[src/rtl/tetris_pkg.sv]
// Shared types and constants for the falling-piece control path:
// shape bitmaps, the random-index table, spawn defaults and FSM/action encodings.
package tetris_pkg;

    localparam int SPAWN_X_DEF = 6;
    localparam int SPAWN_Y_DEF = 23;
    localparam int NUM_ACT     = 6;

    localparam logic [15:0] SHAPE_I = 16'h4444;
    localparam logic [15:0] SHAPE_L = 16'h4460;
    localparam logic [15:0] SHAPE_J = 16'h2260;
    localparam logic [15:0] SHAPE_Z = 16'h0C60;
    localparam logic [15:0] SHAPE_S = 16'h06C0;
    localparam logic [15:0] SHAPE_T = 16'h0E40;
    localparam logic [15:0] SHAPE_O = 16'h0660;

    typedef enum logic [2:0] {
        ST_OVER  = 3'd0,
        ST_SPAWN = 3'd1,
        ST_SRES  = 3'd2,
        ST_IDLE  = 3'd3,
        ST_RES   = 3'd4,
        ST_LOCK  = 3'd5,
        ST_CLEAR = 3'd6
    } state_e;

    // Encoding doubles as the pending-bit index; lower index wins arbitration.
    typedef enum logic [2:0] {
        ACT_CW    = 3'd0,
        ACT_CCW   = 3'd1,
        ACT_LEFT  = 3'd2,
        ACT_RIGHT = 3'd3,
        ACT_DROP  = 3'd4,
        ACT_TICK  = 3'd5
    } action_e;

    function automatic logic [15:0] rand_shape(input logic [2:0] r);
        logic [15:0] s;
        case (r)
            3'd0:    s = SHAPE_I;
            3'd1:    s = SHAPE_L;
            3'd2:    s = SHAPE_J;
            3'd3:    s = SHAPE_Z;
            3'd4:    s = SHAPE_S;
            3'd5:    s = SHAPE_T;
            default: s = SHAPE_O;
        endcase
        return s;
    endfunction

endpackage

[src/rtl/piece_sequencer_if.sv]
// Request/response link between the piece sequencer and the shared collision checker.
interface piece_sequencer_if;
    logic        chk_req;
    logic [3:0]  chk_x;
    logic [4:0]  chk_y;
    logic [15:0] chk_shape;
    logic        chk_ok;

    modport master (output chk_req, chk_x, chk_y, chk_shape, input chk_ok);
    modport slave  (input chk_req, chk_x, chk_y, chk_shape, output chk_ok);
endinterface

[src/rtl/piece_sequencer_arbiter.sv]
// Latches action pulses and grants the lowest-index pending action;
// the granted bit drops on issue unless the same action pulses again.
module action_arbiter
    import tetris_pkg::*;
(
    input  logic               clk,
    input  logic               rst_n,
    input  logic [NUM_ACT-1:0] req_pulse,
    input  logic               accept,
    input  logic               flush,
    input  logic               issue,
    output logic [NUM_ACT-1:0] grant,
    output logic               any
);

    logic [NUM_ACT-1:0] pend_q;
    logic [NUM_ACT-1:0] pend_d;

    // Fixed-priority grant and next pending state.
    always_comb begin
        grant  = pend_q & (~pend_q + 6'd1);
        any    = (pend_q != 6'd0);
        pend_d = flush ? 6'd0
                       : ((pend_q & ~(issue ? grant : 6'd0)) | (accept ? req_pulse : 6'd0));
    end

    // Pending register.
    always_ff @(posedge clk or negedge rst_n) begin
        if (!rst_n) begin
            pend_q <= 6'd0;
        end else begin
            pend_q <= pend_d;
        end
    end

endmodule

[src/rtl/piece_sequencer.sv]
// Single-piece control FSM: arbitrates action pulses onto one shared collision
// checker and sequences spawn, move, lock, line-clear handoff and game-over.
module piece_sequencer
    import tetris_pkg::*;
#(
    parameter int SPAWN_X = SPAWN_X_DEF,
    parameter int SPAWN_Y = SPAWN_Y_DEF
) (
    input  logic               clk,
    input  logic               rst_n,
    input  logic               start,
    input  logic               rot_cw,
    input  logic               rot_ccw,
    input  logic               left,
    input  logic               right,
    input  logic               drop,
    input  logic               tick,
    input  logic [2:0]         rand_idx,
    input  logic [15:0]        rot_shape,
    output logic               rot_dir,
    piece_sequencer_if.master  chk,
    output logic [3:0]         pos_x,
    output logic [4:0]         pos_y,
    output logic [15:0]        shape,
    output logic               lock,
    input  logic               clr_done,
    input  logic [2:0]         rows,
    output logic               board_clr,
    output logic               score_hit,
    output logic [1:0]         line_cnt,
    output logic               game_over
);

    localparam logic [3:0] SPX = 4'(SPAWN_X);
    localparam logic [4:0] SPY = 5'(SPAWN_Y);

    state_e      state_q, state_d;
    action_e     act_q, act_d, act_s;
    logic [3:0]  pos_x_q, pos_x_d, cand_x_q, cand_x_d, nx_x_s;
    logic [4:0]  pos_y_q, pos_y_d, cand_y_q, cand_y_d, nx_y_s;
    logic [15:0] shape_q, shape_d, cand_shape_q, cand_shape_d, nx_shape_s;
    logic        lock_q, lock_d, board_clr_q, board_clr_d;
    logic        score_hit_q, score_hit_d, game_over_q, game_over_d;
    logic [1:0]  line_cnt_q, line_cnt_d;
    logic        chk_req_s, issue_s, flush_s, accept_s, any_s, down_s;
    logic [3:0]  chk_x_s;
    logic [4:0]  chk_y_s;
    logic [15:0] chk_shape_s;
    logic [NUM_ACT-1:0] grant_s;

    assign accept_s = !start && ((state_q == ST_SRES) || (state_q == ST_IDLE) || (state_q == ST_RES));

    action_arbiter u_arb (
        .clk       (clk),
        .rst_n     (rst_n),
        .req_pulse ({tick, drop, right, left, rot_ccw, rot_cw}),
        .accept    (accept_s),
        .flush     (flush_s),
        .issue     (issue_s),
        .grant     (grant_s),
        .any       (any_s)
    );

    // Decode the granted action and build its candidate placement.
    always_comb begin
        case (grant_s)
            6'b000001: act_s = ACT_CW;
            6'b000010: act_s = ACT_CCW;
            6'b000100: act_s = ACT_LEFT;
            6'b001000: act_s = ACT_RIGHT;
            6'b010000: act_s = ACT_DROP;
            6'b100000: act_s = ACT_TICK;
            default:   act_s = ACT_CW;
        endcase
        rot_dir    = (act_s == ACT_CCW);
        down_s     = (act_s == ACT_DROP) || (act_s == ACT_TICK);
        nx_x_s     = pos_x_q;
        nx_y_s     = pos_y_q;
        nx_shape_s = shape_q;
        case (act_s)
            ACT_CW, ACT_CCW: nx_shape_s = rot_shape;
            ACT_LEFT:        nx_x_s     = pos_x_q - 4'd1;
            ACT_RIGHT:       nx_x_s     = pos_x_q + 4'd1;
            default:         nx_y_s     = pos_y_q - 5'd1;
        endcase
    end

    // FSM next state, check requests and strobe generation.
    always_comb begin
        state_d      = state_q;
        act_d        = act_q;
        pos_x_d      = pos_x_q;
        pos_y_d      = pos_y_q;
        shape_d      = shape_q;
        cand_x_d     = cand_x_q;
        cand_y_d     = cand_y_q;
        cand_shape_d = cand_shape_q;
        board_clr_d  = 1'b0;
        score_hit_d  = 1'b0;
        line_cnt_d   = line_cnt_q;
        chk_req_s    = 1'b0;
        chk_x_s      = pos_x_q;
        chk_y_s      = pos_y_q;
        chk_shape_s  = shape_q;
        issue_s      = 1'b0;
        flush_s      = 1'b0;
        if (start) begin
            board_clr_d = 1'b1;
            flush_s     = 1'b1;
            state_d     = ST_SPAWN;
        end else begin
            case (state_q)
                ST_SPAWN: begin
                    shape_d     = rand_shape(rand_idx);
                    pos_x_d     = SPX;
                    pos_y_d     = SPY;
                    chk_req_s   = 1'b1;
                    chk_x_s     = SPX;
                    chk_y_s     = SPY;
                    chk_shape_s = rand_shape(rand_idx);
                    state_d     = ST_SRES;
                end
                ST_SRES: state_d = chk_ok_ok() ? ST_IDLE : ST_OVER;
                ST_IDLE: begin
                    if (any_s) begin
                        issue_s = 1'b1;
                        act_d   = act_s;
                        // Moving down from row 0 fails without spending a check.
                        if (down_s && (pos_y_q == 5'd0)) begin
                            state_d = ST_LOCK;
                        end else begin
                            chk_req_s    = 1'b1;
                            chk_x_s      = nx_x_s;
                            chk_y_s      = nx_y_s;
                            chk_shape_s  = nx_shape_s;
                            cand_x_d     = nx_x_s;
                            cand_y_d     = nx_y_s;
                            cand_shape_d = nx_shape_s;
                            state_d      = ST_RES;
                        end
                    end else begin
                        state_d = ST_IDLE;
                    end
                end
                ST_RES: begin
                    if (chk_ok_ok()) begin
                        pos_x_d = cand_x_q;
                        pos_y_d = cand_y_q;
                        shape_d = cand_shape_q;
                        if (act_q != ACT_DROP) begin
                            state_d = ST_IDLE;
                        end else if (cand_y_q == 5'd0) begin
                            state_d = ST_LOCK;
                        end else begin
                            chk_req_s   = 1'b1;
                            chk_x_s     = cand_x_q;
                            chk_y_s     = cand_y_q - 5'd1;
                            chk_shape_s = cand_shape_q;
                            cand_y_d    = cand_y_q - 5'd1;
                        end
                    end else begin
                        state_d = ((act_q == ACT_DROP) || (act_q == ACT_TICK)) ? ST_LOCK : ST_IDLE;
                    end
                end
                ST_LOCK: begin
                    flush_s = 1'b1;
                    state_d = ST_CLEAR;
                end
                ST_CLEAR: begin
                    if (clr_done) begin
                        if (rows != 3'd0) begin
                            score_hit_d = 1'b1;
                            line_cnt_d  = 2'(rows - 3'd1);
                        end else begin
                            score_hit_d = 1'b0;
                        end
                        state_d = ST_SPAWN;
                    end else begin
                        state_d = ST_CLEAR;
                    end
                end
                default: state_d = ST_OVER;
            endcase
        end
        lock_d      = (state_d == ST_LOCK);
        game_over_d = (state_d == ST_OVER);
    end

    function automatic logic chk_ok_ok();
        return chk.chk_ok;
    endfunction

    // State, piece and registered-strobe flops.
    always_ff @(posedge clk or negedge rst_n) begin
        if (!rst_n) begin
            state_q      <= ST_OVER;
            act_q        <= ACT_CW;
            pos_x_q      <= SPX;
            pos_y_q      <= SPY;
            shape_q      <= 16'h0000;
            cand_x_q     <= 4'd0;
            cand_y_q     <= 5'd0;
            cand_shape_q <= 16'h0000;
            lock_q       <= 1'b0;
            board_clr_q  <= 1'b0;
            score_hit_q  <= 1'b0;
            line_cnt_q   <= 2'd0;
            game_over_q  <= 1'b1;
        end else begin
            state_q      <= state_d;
            act_q        <= act_d;
            pos_x_q      <= pos_x_d;
            pos_y_q      <= pos_y_d;
            shape_q      <= shape_d;
            cand_x_q     <= cand_x_d;
            cand_y_q     <= cand_y_d;
            cand_shape_q <= cand_shape_d;
            lock_q       <= lock_d;
            board_clr_q  <= board_clr_d;
            score_hit_q  <= score_hit_d;
            line_cnt_q   <= line_cnt_d;
            game_over_q  <= game_over_d;
        end
    end

    assign chk.chk_req   = chk_req_s;
    assign chk.chk_x     = chk_x_s;
    assign chk.chk_y     = chk_y_s;
    assign chk.chk_shape = chk_shape_s;
    assign pos_x         = pos_x_q;
    assign pos_y         = pos_y_q;
    assign shape         = shape_q;
    assign lock          = lock_q;
    assign board_clr     = board_clr_q;
    assign score_hit     = score_hit_q;
    assign line_cnt      = line_cnt_q;
    assign game_over     = game_over_q;

endmodule

[src/flat_wrapper.sv]
// flat-port wrapper written by rule: the top's interface ports become plain ports
module piece_sequencer_flat import tetris_pkg::*;
#(
    parameter int SPAWN_X = SPAWN_X_DEF,
    parameter int SPAWN_Y = SPAWN_Y_DEF
)
  (clk, rst_n, start, rot_cw, rot_ccw, left, right, drop, tick, rand_idx, rot_shape, rot_dir, pos_x, pos_y, shape, lock, clr_done, rows, board_clr, score_hit, line_cnt, game_over, chk_chk_req, chk_chk_x, chk_chk_y, chk_chk_shape, chk_chk_ok);
  piece_sequencer_if chk_i ();
  input  logic clk;
  input  logic rst_n;
  input  logic start;
  input  logic rot_cw;
  input  logic rot_ccw;
  input  logic left;
  input  logic right;
  input  logic drop;
  input  logic tick;
  input  logic [2:0] rand_idx;
  input  logic [15:0] rot_shape;
  output logic rot_dir;
  output logic [3:0] pos_x;
  output logic [4:0] pos_y;
  output logic [15:0] shape;
  output logic lock;
  input  logic clr_done;
  input  logic [2:0] rows;
  output logic board_clr;
  output logic score_hit;
  output logic [1:0] line_cnt;
  output logic game_over;
  output wire logic [$bits(chk_i.chk_req)-1:0] chk_chk_req;
  output wire logic [$bits(chk_i.chk_x)-1:0] chk_chk_x;
  output wire logic [$bits(chk_i.chk_y)-1:0] chk_chk_y;
  output wire logic [$bits(chk_i.chk_shape)-1:0] chk_chk_shape;
  input wire logic [$bits(chk_i.chk_ok)-1:0] chk_chk_ok;
  assign chk_chk_req = chk_i.chk_req;
  assign chk_chk_x = chk_i.chk_x;
  assign chk_chk_y = chk_i.chk_y;
  assign chk_chk_shape = chk_i.chk_shape;
  assign chk_i.chk_ok = chk_chk_ok;
  piece_sequencer #(.SPAWN_X(SPAWN_X), .SPAWN_Y(SPAWN_Y)) u_core (.clk(clk), .rst_n(rst_n), .start(start), .rot_cw(rot_cw), .rot_ccw(rot_ccw), .left(left), .right(right), .drop(drop), .tick(tick), .rand_idx(rand_idx), .rot_shape(rot_shape), .rot_dir(rot_dir), .chk(chk_i), .pos_x(pos_x), .pos_y(pos_y), .shape(shape), .lock(lock), .clr_done(clr_done), .rows(rows), .board_clr(board_clr), .score_hit(score_hit), .line_cnt(line_cnt), .game_over(game_over));
endmodule
[config.mk]
export PLATFORM = ihp-sg13g2
export DESIGN_NAME = piece_sequencer_flat
export DESIGN_NICKNAME = d
export VERILOG_FILES = /design/src/rtl/tetris_pkg.sv /design/src/rtl/piece_sequencer_if.sv /design/src/rtl/piece_sequencer_arbiter.sv /design/src/rtl/piece_sequencer.sv /design/src/flat_wrapper.sv
export SDC_FILE = /design/constraint.sdc
export NUM_CORES = 1
export LEC_CHECK = 0
export ABC_AREA = 1
export BUFFER_PORTS_ARGS = -buffer_cell sg13g2_buf_2
export CELL_PAD_IN_SITES_DETAIL_PLACEMENT = 0
export CELL_PAD_IN_SITES_GLOBAL_PLACEMENT = 1
export CORE_ASPECT_RATIO = 1.4
export CORE_UTILIZATION = 46
export DETAILED_ROUTE_END_ITERATION = 8
export PLACE_DENSITY = 0.89
export SKIP_CTS_REPAIR_TIMING = 1
export SYNTH_ARGS = -nofsm -noshare
export SYNTH_HDL_FRONTEND = slang
export SYNTH_HIERARCHICAL = 1
export SYNTH_SLANG_ARGS = --single-unit
[constraint.sdc]
create_clock -name clk -period 3.8 [get_ports clk]
set_clock_uncertainty 0.1 [all_clocks]
set_input_delay 0.76 -clock clk [delete_from_list [all_inputs] [get_ports clk]]
set_output_delay 0.76 -clock clk [all_outputs]
set_load 0.05 [all_outputs]
==> results.md <==
- Outcome: finished, violations left
- Failing checks: fanout limit
- Initial Utilization: 0.473
- CP Launch Type: flop
- Pin count of the biggest net entering global routing: 17
- Antenna violations before repair: 0
- Unrepaired setup endpoints after global routing: no
- Buffers added on ports: 90
- CP arrival: 2520 ps
- Max-fanout violation count: 1
- Synth Instances: 598
- Reg2reg end: u_core/cand_shape_q[1]
- Net Count, Synth: 631
- Max Slew Vio Count: 0
- First-pass GRT wire length: 28100 um
- H-tree depth: 4
- Most common cell after layout, fill and taps aside: nand2_1
- Hold crit path type: reg2reg
- Top sig layer: Metal5
- Sequential share of power: 0.434
- Final Util: 0.566
- Critical path cell sequence: nor3_2 -> nand2_2 -> nor3_1 -> inv_1 -> nand2_1 -> nor2_1 -> nand2_1 -> inv_2 -> nor2_2 -> nand2b_1 -> buf_1 -> buf_1 -> o21ai_1 -> nor2_1 -> a21oi_1 -> o21ai_1 -> buf_2
- Crit path kind: reg2out
- Diode count: 0
- PnR worst setup slack: 422 ps
- Overall Global Routing Usage: 0.0900
- Final worst-path cycle share: 0.889
- Sequential-to-total area share from yosys stat: 0.424
- WHS Endpoint: u_core/cand_y_q[4]
- CP endpoint kind: output port
- Startpoint of the most critical hold path: u_core/cand_y_q[4]
- Post-Syn Area: 7860 um2
- DR vias/cell: 6.00
- Switching Fraction: 0.307
- Commonest cells after routing, fill and taps aside: nand2_1 (115), buf_2 (90), o21ai_1 (90)
- Worst reg-to-reg path cell count: 14
- Yosys reg bits: 68
- CTS Buf Count: 17
- Metal3 wire len: 7390 um
- Nets: 751
- Rows: 40
- Die X: 145 um
- WHS Path Cells: 2
- Max-Cap Viols: 0
- Clk sinks: 68
- Core area: 16600 um2
- Final setup vio count: 0
- Peak supply drop: 0.00285 V
- Comb pwr share: 0.273
- Power density cells: 329 nW/um2
- Peak Freq: 296 MHz
- Drt first-iter violations: 315
- Die ar.: 27600 um2
- Setup WS pre-CTS: 748 ps
- Routed len/inst: 24.3 um
- P&R area growth vs syn: 19.7%
- Layout cell share with drive strength beyond 1: 0.177
- Longest Clk Path Bufs: 2
- Avg Inst Size Synth: 13.1 um2
- Initial DRT Pass Iterations: 5
- I/O pin total: 91
- Yosys cell types: 31
- Clk pwr share: 0.293
- Final wirelength: 17700 um
- Well Taps: 0
- FF-to-FF Start: u_core/u_arb/pend_q[0]
- Ys Warns: 5
- Req. time, crit path: 2940 ps
- R2R Setup Slk: 1240 ps
- Leak Pwr: 0.494 uW
- Overflow after GRT: 0
- Tmin final: 3380 ps
- Internal: 2140 uW
- Vias in the first global route: 4460
- WL Metal2: 9640 um
- Net switching power: 950 uW
- Setup Total Neg Slack: 0 ps
- GP Congestion: 0.524
- CP max stage delay: 240 ps
- Hold Worst Slack: 196 ps
- Worst skew pair latency: 300 ps
- CP max-delay cell: dfrbpq_1
- Worst slew pin tran: 449 ps
- Final hold vios: 0
- HPWL Detailed: 14200 um
- Die Ht: 190 um
- CTS root buf: buf_8
- Relative slew margins: 0.821
- Fillers: 990
- DRC Markers: 0
- Total number of vias: 4365
- CTS tree: done
- Crit path max fanout: 8
- Antenna Violating Nets Remaining: 0
- Metal4 WL: 669 um
- Clock-pin slew on the worst setup and hold paths: 30 ps
## how the worst max path moves through the flow
stage                                 from                 to  slack (ps)  cells after the start
floorplan           u_core/u_arb/pend_q[0]  chk_chk_shape[10]        1150                     15
global placement    u_core/u_arb/pend_q[0]   chk_chk_shape[3]         770                     17
detailed placement  u_core/u_arb/pend_q[0]   chk_chk_shape[1]         750                     17
CTS                 u_core/u_arb/pend_q[0]   chk_chk_shape[3]         420                     17
global route        u_core/u_arb/pend_q[0]  chk_chk_shape[12]         160                     17
finish              u_core/u_arb/pend_q[0]   chk_chk_shape[1]         420                     17
## registers in the layout (all words and copies together) (netlist names)
register	cells
u_core/cand_shape_q	16
u_core/shape	16
u_core/u_arb/pend_q	6
u_core/cand_y_q	5
u_core/pos_y	5
u_core/cand_x_q	4
u_core/pos_x	4
u_core/act_q	3
u_core/state_q	3
u_core/line_cnt	2
u_core/board_clr	1
u_core/game_over	1
u_core/lock	1
u_core/score_hit	1
## through the flow
step	power [uW]	cells	cell area, um2
finish	3090	728	9400
global route	3230	728	9400
CTS	3100	728	9400
detailed placement	2190	699	8590
global placement	2170	699	8590
floorplan	1960	598	7860
## routing by layer
metal	vias up	global-route usage
Metal2	1978	0.238
Metal1	2270	-
Metal4	2	0.00336
Metal5	-	0
Metal3	115	0.132
## power by group through the flow
stage	Sequential, uW	Clock (uW)	Combinational (uW)
4_1_cts	1340	914	844
3_3_place_gp	1340	0	829
2_1_floorplan	1400	0	559
6_report	1340	907	843
5_1_grt	1360	946	923
3_5_place_dp	1350	0	838
## logic make-up (layout without fill, tap and decap cells)
group / count (synthesis) / after routing / synth area share
buffers and inverters: 109 / 239 / 0.106
multiplexers: 1 / 1 / 0.00231
AO/OA/AOI/OAI: 151 / 151 / 0.179
XOR/XNOR: 11 / 11 / 0.0203
AND/OR/NAND/NOR: 258 / 258 / 0.268
flip-flops: 68 / 68 / 0.424
## worst max-delay path, delay by kind of cell, from the launching register on
kind                   cells  cell delay, ps
buffers and inverters      5             650
AND/OR/NAND/NOR            9            1010
flip-flops                 1             240
AO/OA/AOI/OAI              3             320
## cell type report
type | instances | area (um2) | area share
sequential | 68 | 3330 | 0.354
clock buffer | 17 | 749 | 0.0797
inverter | 79 | 452 | 0.0481
timing repair buffer | 131 | 1110 | 0.118
clock inverter | 12 | 65.3 | 0.00695
multi-input combinational | 421 | 3690 | 0.393
## synthesized netlist by cell type
| cell | count | share of area |
|---|---|---|
| buf_2 | 9 | 0.010 |
| and2_1 | 5 | 0.0058 |
| o21ai_1 | 90 | 0.10 |
| nand2b_1 | 6 | 0.0069 |
| buf_1 | 11 | 0.010 |
| nor2_1 | 55 | 0.051 |
| buf_4 | 4 | 0.0074 |
| nor2_2 | 6 | 0.0083 |
| a21oi_1 | 43 | 0.050 |
| buf_8 | 5 | 0.015 |
| xnor2_1 | 9 | 0.017 |
| and3_1 | 1 | 0.0016 |
| buf_16 | 1 | 0.0058 |
| dfrbpq_1 | 68 | 0.42 |
| nand4_1 | 4 | 0.0055 |
| nand3b_1 | 3 | 0.0049 |
| nor3_1 | 13 | 0.015 |
| nor3_2 | 3 | 0.0062 |
| inv_8 | 1 | 0.0023 |
| inv_2 | 5 | 0.0046 |
| nor2b_1 | 1 | 0.0012 |
| nand2_2 | 6 | 0.0083 |
| xor2_1 | 2 | 0.0037 |
| mux2_1 | 1 | 0.0023 |
| nand2_1 | 115 | 0.11 |
| a21o_1 | 2 | 0.0032 |
| a22oi_1 | 15 | 0.021 |
| inv_1 | 73 | 0.051 |
| a21oi_2 | 1 | 0.0018 |
| nor4_1 | 3 | 0.0042 |
| nand3_1 | 37 | 0.043 |
(Power assumes the default switching activity.)
